$ cat src/rtl/lfsr_pkg.sv
// Shared types and helpers for the LFSR byte source.
package lfsr_pkg;

  typedef enum logic [1:0] {IDLE, RUN, DONE} state_t;

  localparam logic [7:0]  DEFAULT_TAPS = 8'hB8;
  localparam logic [7:0]  DEFAULT_SEED = 8'h01;
  localparam int unsigned MAX_W        = 32;

  // Galois step on a zero-extended state; callers truncate to their own width.
  function automatic logic [MAX_W-1:0] lfsr_next(input logic [MAX_W-1:0] state,
                                                 input logic [MAX_W-1:0] taps);
    return state[0] ? ((state >> 1) ^ taps) : (state >> 1);
  endfunction

endpackage

$ cat src/rtl/lfsr_byte_source_core.sv
// Galois LFSR register with step enable and lock-up-safe seed load.
import lfsr_pkg::*;

module lfsr_core #(
  parameter int unsigned       WIDTH = 8,
  parameter logic [WIDTH-1:0]  TAPS  = WIDTH'(DEFAULT_TAPS),
  parameter logic [WIDTH-1:0]  SEED  = WIDTH'(DEFAULT_SEED)
) (
  input  logic             clk,
  input  logic             rst,
  input  logic             step,
  input  logic             load,
  input  logic [WIDTH-1:0] seed_in,
  output logic [WIDTH-1:0] q
);

  logic [WIDTH-1:0] load_val;
  logic [WIDTH-1:0] step_val;

  always_comb begin
    load_val = (seed_in == '0) ? WIDTH'(1) : seed_in;
    step_val = WIDTH'(lfsr_next(MAX_W'(q), MAX_W'(TAPS)));
  end

  always_ff @(posedge clk) begin
    if (rst)       q <= SEED;
    else if (load) q <= load_val;
    else if (step) q <= step_val;
  end

endmodule

$ cat src/rtl/lfsr_byte_source.sv
// Bounded, seedable pseudo-random word source with valid/ready handshake.
import lfsr_pkg::*;

module lfsr_byte_source #(
  parameter int unsigned       WIDTH   = 8,
  parameter logic [WIDTH-1:0]  TAPS    = WIDTH'(DEFAULT_TAPS),
  parameter logic [WIDTH-1:0]  SEED    = WIDTH'(DEFAULT_SEED),
  parameter int unsigned       COUNT_W = 8
) (
  input  logic               clk,
  input  logic               rst,
  input  logic               start,
  input  logic               seed_load,
  input  logic [WIDTH-1:0]   seed_in,
  input  logic [COUNT_W-1:0] num_samples,
  input  logic               out_ready,
  output logic [WIDTH-1:0]   a,
  output logic               a_valid,
  output logic               busy,
  output logic               done,
  output logic [COUNT_W-1:0] sample_count
);

  state_t             state;
  logic [COUNT_W-1:0] target;
  logic [COUNT_W-1:0] count_inc;
  logic               xfer;
  logic               load;

  always_comb begin
    a_valid   = (state == RUN);
    busy      = (state == RUN);
    done      = (state == DONE);
    xfer      = a_valid && out_ready;
    load      = (state == IDLE) && seed_load;
    count_inc = sample_count + COUNT_W'(1);
  end

  lfsr_core #(
    .WIDTH (WIDTH),
    .TAPS  (TAPS),
    .SEED  (SEED)
  ) u_core (
    .clk     (clk),
    .rst     (rst),
    .step    (xfer),
    .load    (load),
    .seed_in (seed_in),
    .q       (a)
  );

  always_ff @(posedge clk) begin
    if (rst) begin
      state        <= IDLE;
      target       <= '0;
      sample_count <= '0;
    end else begin
      unique case (state)
        IDLE: if (start) begin
          target       <= num_samples;
          sample_count <= '0;
          state        <= (num_samples == '0) ? DONE : RUN;
        end
        RUN: if (xfer) begin
          sample_count <= count_inc;
          if (count_inc == target) state <= DONE;
        end
        DONE:    state <= IDLE;
        default: state <= IDLE;
      endcase
    end
  end

endmodule
$ cat config.mk
export PLATFORM = ihp-sg13g2
export DESIGN_NAME = lfsr_byte_source
export DESIGN_NICKNAME = d
export VERILOG_FILES = /design/src/rtl/lfsr_pkg.sv /design/src/rtl/lfsr_byte_source_core.sv /design/src/rtl/lfsr_byte_source.sv
export SDC_FILE = /design/constraint.sdc
export NUM_CORES = 1
export LEC_CHECK = 0
export ABC_AREA = 1
export BUFFER_PORTS_ARGS = -buffer_cell sg13g2_buf_4
export CORE_MARGIN = 30
export CORE_UTILIZATION = 48
export CTS_CLUSTER_SIZE = 6
export DETAILED_ROUTE_END_ITERATION = 16
export PLACE_DENSITY = 0.77
export SLEW_MARGIN = 25
export SYNTH_ARGS = -nofsm -noshare
export SYNTH_HDL_FRONTEND = slang
export SYNTH_SLANG_ARGS = --single-unit
$ cat constraint.sdc
create_clock -name clk -period 1.15 [get_ports clk]
set_input_delay 0.115 -clock clk [delete_from_list [all_inputs] [get_ports clk]]
set_output_delay 0.115 -clock clk [all_outputs]
set_load 0.1 [all_outputs]
==> run metrics, run 1 <==
post-synthesis sequential area ratio between 40 and 50%; Post-Layout Cell Count roughly 270; Inserted Diodes 0; most frequent cells in the layout buf_4, nand2_1, inv_1, tiehi, dfrbpq_1; CP Launch Type flop; CP required around 1.2 ns; Cell Pwr Density 584 mW/mm^2; Setup Crit Path Kind reg -> reg; Min Hold Slack between 0.1 and 0.15 ns; TritonCTS Buffers 5; Worst VDD drop about 0.009 V; WL per Instance approximately 21 um; NumNets Final 294; io pins 40; initial antenna violation count 0; Die Width around 130 um; max_cap viols 0; RSZ-0062 raised after global routing yes; fin. max-slew vios 0; outcome finished with violations; Setup crit end kind flop; Avg Inst Size Synth between 10 and 15 sq um; # clock sinks 26; final period utilization 104%; # H-tree levels 2; cts hold-fix bufs 0; YS warnings 1; Synth Register Bits 26; TritonCTS clock tree built; dpl hpwl between 4000 and 5000 um; Fill cells 278; Area growth, synth to finish 37.8%; total power around 2.1 mW; largest net degree at the start of global routing 9; max-fanout violation count 0; port buffer count 39; worst slew pin tran a little under 0.2 ns; final hold vios 0; Distinct cells, synth 22; placed cells about 260; total gr overflow 0; violated checks setup timing; Mapped Cells 186; vias in the first global route 1470; die height about 130 um; Max Clock Freq 835 MHz; first-pass GRT wire length between 9000 and 10000 um; CP max FO 5; final wirelength between 5000 and 6000 um; residual DRC count 0; Setup Viol. Count Final 3; Hold WC Path Type in -> reg; clk slew on worst S/H paths ~0.050 ns; final core occ roughly two thirds; DRT Pass-1 Iters 4; Post-DRT Antenna Nets 0; Leak about 120 nW; Clock Tree Root buf_4; via count ~1400; Multi-input gate area 0.00118 sq mm; placer congestion estimate between 0.5 and 0.6; Tap Count 0; commonest non-fill, non-tap cell in the layout buf_4; fin crit period around 1.2 ns; Worst-Skew Late Latency approximately 0.20 ns; initial DRC count 60; FF+latch area between 0.001 and 0.0015 sq mm; Core Area roughly 0.0053 sq mm; Via density approximately 5.2; Post-Syn Area approximately 0.0026 sq mm; Tot GR Track Use under 10%; Rows 19; critical path arrival 1.27 ns; worst-case clock buffer depth 2; final setup margin -0.0472 ns; Worst Skew between 0.007 and 0.008 ns; Worst slew margin ~92%; starting density of the core about half; share of layout cells above drive strength 1 roughly a quarter; die area approximately 0.018 sq mm
-- cell usage after synthesis --
| cell type | number | area, sq um |
|---|---|---|
| nor2b_1 | 3 | 27.2 |
| xnor2_1 | 4 | 58.1 |
| nand3_1 | 8 | 72.6 |
| nor3_1 | 1 | 9.07 |
| xor2_1 | 2 | 29.0 |
| inv_2 | 1 | 7.26 |
| a21oi_2 | 1 | 14.5 |
| a21oi_1 | 15 | 136 |
| nand2_1 | 33 | 240 |
| o21ai_1 | 12 | 109 |
| nor2_2 | 2 | 21.8 |
| nor2_1 | 22 | 160 |
| nand2_2 | 2 | 21.8 |
| inv_1 | 26 | 142 |
| tiehi | 1 | 7.26 |
| a22oi_1 | 7 | 75.9 |
| buf_1 | 5 | 36.3 |
| nand4_1 | 2 | 21.8 |
| dfrbpq_1 | 26 | 1270 |
| nor4_1 | 3 | 32.7 |
| a221oi_1 | 6 | 87.1 |
| nand2b_1 | 4 | 36.3 |
-- cells by family after synthesis --
family                    after synthesis  share of synthesized area (%)
buffers and inverters                  32                           7.07
xor gates and xnor gates                6                           3.33
AOI/OAI and AO/OA                      41                           16.1
and+or+nand+nor                        80                           24.5
other                                   1                          0.277
DFF                                    26                           48.7
-- critical path, cell delays in order, from the launching register on --
cell and delay [ns]:
dfrbpq_2 0.21, nand3_1 0.14, nor2_2 0.11, nand2_1 0.11, nand2_1 0.06, nand2_1 0.08, xnor2_1 0.08, nand2_1 0.07
nor2_2 0.06, nand2_2 0.07, nand2_2 0.04, a21oi_2 0.05
-- flip-flops by register name, summed over array words and instances, names as in the netlist --
register      count
state             2
sample_count      8
target            8
u_core.q          8
-- layout make-up --
cell class | instances | area share, %
Clock buffer | 5 | 2.01
Tie cell | 26 | 5.23
Inverter | 27 | 4.27
Multi-Input combinational cell | 127 | 32.6
Clock inverter | 2 | 0.302
Timing Repair Buffer | 60 | 20.1
Sequential cell | 26 | 35.5
-- timing repair --
| item | 4_1_cts | 5_1_grt |
|---|---|---|
| hold endpoints to repair | 0 | 0 |
| endpoints found under the setup margin | 2 | 4 |
| pin swaps | 5 | 2 |
| setup buffers | 6 | 1 |
| gates resized for setup | 0 | 1 |
-- power breakdown --
group          internal, mW  switching, mW  total (mW)
logic                 0.137          0.282       0.419
registers              1.30         0.0299        1.33
clock network         0.166          0.196       0.362
-- per-layer routing --
layer | wire, um | vias to the layer above | track usage, %
Metal2 | 3230 | 618 | 11.7
Metal1 | - | 783 | -
Metal3 | 2470 | 26 | 7.21
Metal5 | 0 | - | 0
Metal4 | 143 | 0 | 0
-- final timing paths --
check,start,end,slack (ns),depth (start not counted)
min reg2reg,target[1],target[1],0.31,2
max reg2reg,sample_count[0],state[0],-0.05,11
min,num_samples[3],target[3],0.13,3
max,sample_count[0],state[0],-0.05,11
-- through the flow --
step	TNS (ns)	worst slack, ns	area, sq um
final	-0.121	-0.0472	3610
after global routing	-0.536	-0.159	3610
after global placement	0	0.0216	3470
after floorplan	-0.717	-0.173	2850
after CTS	-0.0378	-0.0284	3600
after detailed placement	-0.0455	-0.0333	3470
No activity file was read; power rests on OpenSTA's default activity.
==> inputs of run 2 (changes only) <==
--- a/config.mk
+++ b/config.mk
@@ -12,6 +12,7 @@
 export CTS_CLUSTER_SIZE = 6
 export DETAILED_ROUTE_END_ITERATION = 16
 export PLACE_DENSITY = 0.77
+export REMOVE_ABC_BUFFERS = 1
 export SLEW_MARGIN = 25
 export SYNTH_ARGS = -nofsm -noshare
 export SYNTH_HDL_FRONTEND = slang
==> run metrics, run 2 (synthesis results as in run 1) <==
Post-DRT Antenna Nets 0; clk slew on worst S/H paths roughly 0.050 ns; Setup Viol. Count Final 2; Worst VDD drop roughly 0.0036 V; worst-case clock buffer depth 2; placed cells 266; sequential power share 62.8%; max-fanout violation count 0; placer congestion estimate between 0.4 and 0.5; die area 0.0179 sq mm; Worst Hold Path EP u_core.q[1]; port buffer count 39; fin. max-slew vios 0; Max Clock Freq approximately 850 MHz; # clock sinks 26; first-pass GRT wire length 8960 um; Post-Layout Cell Count approximately 270; critical path arrival roughly 1.3 ns; Critical Path Slowest Stage Cell dfrbpq_2; setup tns final -0.0466 ns; max_cap viols 0; Cell Pwr Density 584 mW/mm^2; final hold vios 0; Die Width between 100 and 150 um; Cell Chain, Critical Path nand3_1, nor2_2, nand3_1, nand2_1, xnor2_1, nand2_1, nor2_2, nand2_2, nand2_2, a21oi_2; via count 1418; Inserted Diodes 0; final setup margin -0.0280 ns; TritonCTS clock tree built; Worst Min Path Start rst; starting density of the core 49.6%; RSZ-0062 raised after global routing yes; # H-tree levels 2; vias in the first global route ~1500; most frequent cells in the layout buf_4, nand2_1, inv_1, tiehi, dfrbpq_1; Multi-input gate area around 0.0012 sq mm; Core Area ~0.0053 sq mm; Worst Path Buf+Inv 0; Clock Tree Root buf_4; Tap Count 0; CP required 1.23 ns; RR Endpoint state[0]; cts hold-fix bufs 0; Setup Crit Path Kind reg -> reg; Min Hold Slack between 0.05 and 0.06 ns; net switching power 0.509 mW; TritonCTS Buffers 5; Tot GR Track Use approximately 4.6%; setup slack, reg-to-reg -0.03 ns; Worst slew margin 92.3%; Leak about 120 nW; Hold WC Path Type in -> reg; die height approximately 130 um; fin crit period 1.18 ns; commonest non-fill, non-tap cell in the layout buf_4; DRT Pass-1 Iters 4; clock network power share between 10% and 20%; Setup crit end kind flop; Power Internal ~1.6 mW; CP max FO 6; Worst Skew between 0.006 and 0.007 ns; hold-critical path depth 2; CP Launch Type flop; sw frac approximately a quarter; Via density approximately 5.2; WL per Instance between 20 and 25 um; share of layout cells above drive strength 1 about 22%; Rows 19; worst slew pin tran about 0.19 ns; RR Startpoint sample_count[1]; Comb pwr share roughly 20%; max incr delay on CP roughly 0.22 ns; FF+latch area between 0.001 and 0.0015 sq mm; NumNets Final slightly below 300; initial DRC count 73; final wirelength 5830 um; initial antenna violation count 0; io pins 40; final period utilization 102%; residual DRC count 0; worst-case reg-to-reg path depth 10; total gr overflow 0; Fill cells approximately 280; violated checks setup timing; outcome finished with violations; largest net degree at the start of global routing 9; Top Family by Delay on Critical Path simple AND/OR/NAND/NOR gates; Worst-Skew Late Latency around 0.20 ns; Area growth, synth to finish 38.2%; dpl hpwl 4780 um; Largest regs sample_count x8, target x8, u_core.q x8
run 2: cell count changes in the layout (fill, tap and decap cells not counted):
cell	before	now
nor2_2	6	5
dfrbpq_2	4	3
nor2_1	18	19
buf_8	0	1
inv_1	27	28
inv_4	1	0
buf_1	18	20
dfrbpq_1	22	23
buf_2	3	1
run 2: timing repair:
| action | 4_1_cts | 5_1_grt |
|---|---|---|
| setup buffers | 0 | 1 |
| pin swaps | 2 | 4 |
| endpoints found under the hold margin | 0 | 0 |
| resized for setup | 5 | 6 |
| endpoints found under the setup margin | 2 | 3 |
run 2: metal layers:
| metal | global-route usage, % | wire length [um] |
|---|---|---|
| Metal3 | 7.05 | 2370 |
| Metal2 | 11.8 | 3330 |
| Metal4 | 0 | 126 |
| Metal5 | 0 | 0 |
run 2: worst reg2reg max path, stage by stage (launching register included):
cell,delay [ns]
dfrbpq_2,0.22
nand3_1,0.12
nor2_2,0.10
nand3_1,0.14
nand2_1,0.10
xnor2_1,0.10
nand2_1,0.07
nor2_2,0.06
nand2_2,0.06
nand2_2,0.04
a21oi_2,0.05
run 2: final cells by class:
type / count / share of cell area (%)
multi-input cells: 127 / 32.4
clock buffers: 5 / 2.01
tie cells: 26 / 5.22
repair buffers: 61 / 20.6
clock inverters: 2 / 0.301
inverters: 27 / 4.11
flip-flops and latches: 26 / 35.4
run 2: through the flow:
| step | setup slack [ns] | util, % | instance area, sq um | power (mW) |
|---|---|---|---|---|
| floorplan | -1.34 | - | 2760 | 1.60 |
| global placement | 0.00495 | 66.0 | 3480 | 1.75 |
| detailed placement | -0.0210 | 66.0 | 3480 | 1.76 |
| CTS | 0.00339 | 68.1 | 3590 | 2.12 |
| global route | -0.105 | 68.6 | 3620 | 2.19 |
| finish | -0.0280 | 68.6 | 3620 | 2.11 |
run 2: power by group through the flow:
stage                     logic, mW  registers [mW]  clock network (mW)
after floorplan               0.165            1.44                   0
after global placement        0.413            1.34                   0
after detailed placement      0.416            1.34                   0
after CTS                     0.421            1.33               0.374
after global routing          0.457            1.33               0.407
final                         0.423            1.33               0.363
run 2: worst max path at each step:
stage / slack, ns / end / cells after the start / from
after floorplan: -1.34 / u_core.q[0] / 7 / state[0]
after global placement: 0.005 / state[0] / 14 / sample_count[0]
after detailed placement: -0.02 / state[0] / 10 / sample_count[1]
after CTS: 0.003 / state[0] / 10 / sample_count[0]
after global routing: -0.10 / state[0] / 10 / sample_count[1]
final: -0.03 / state[0] / 10 / sample_count[1]
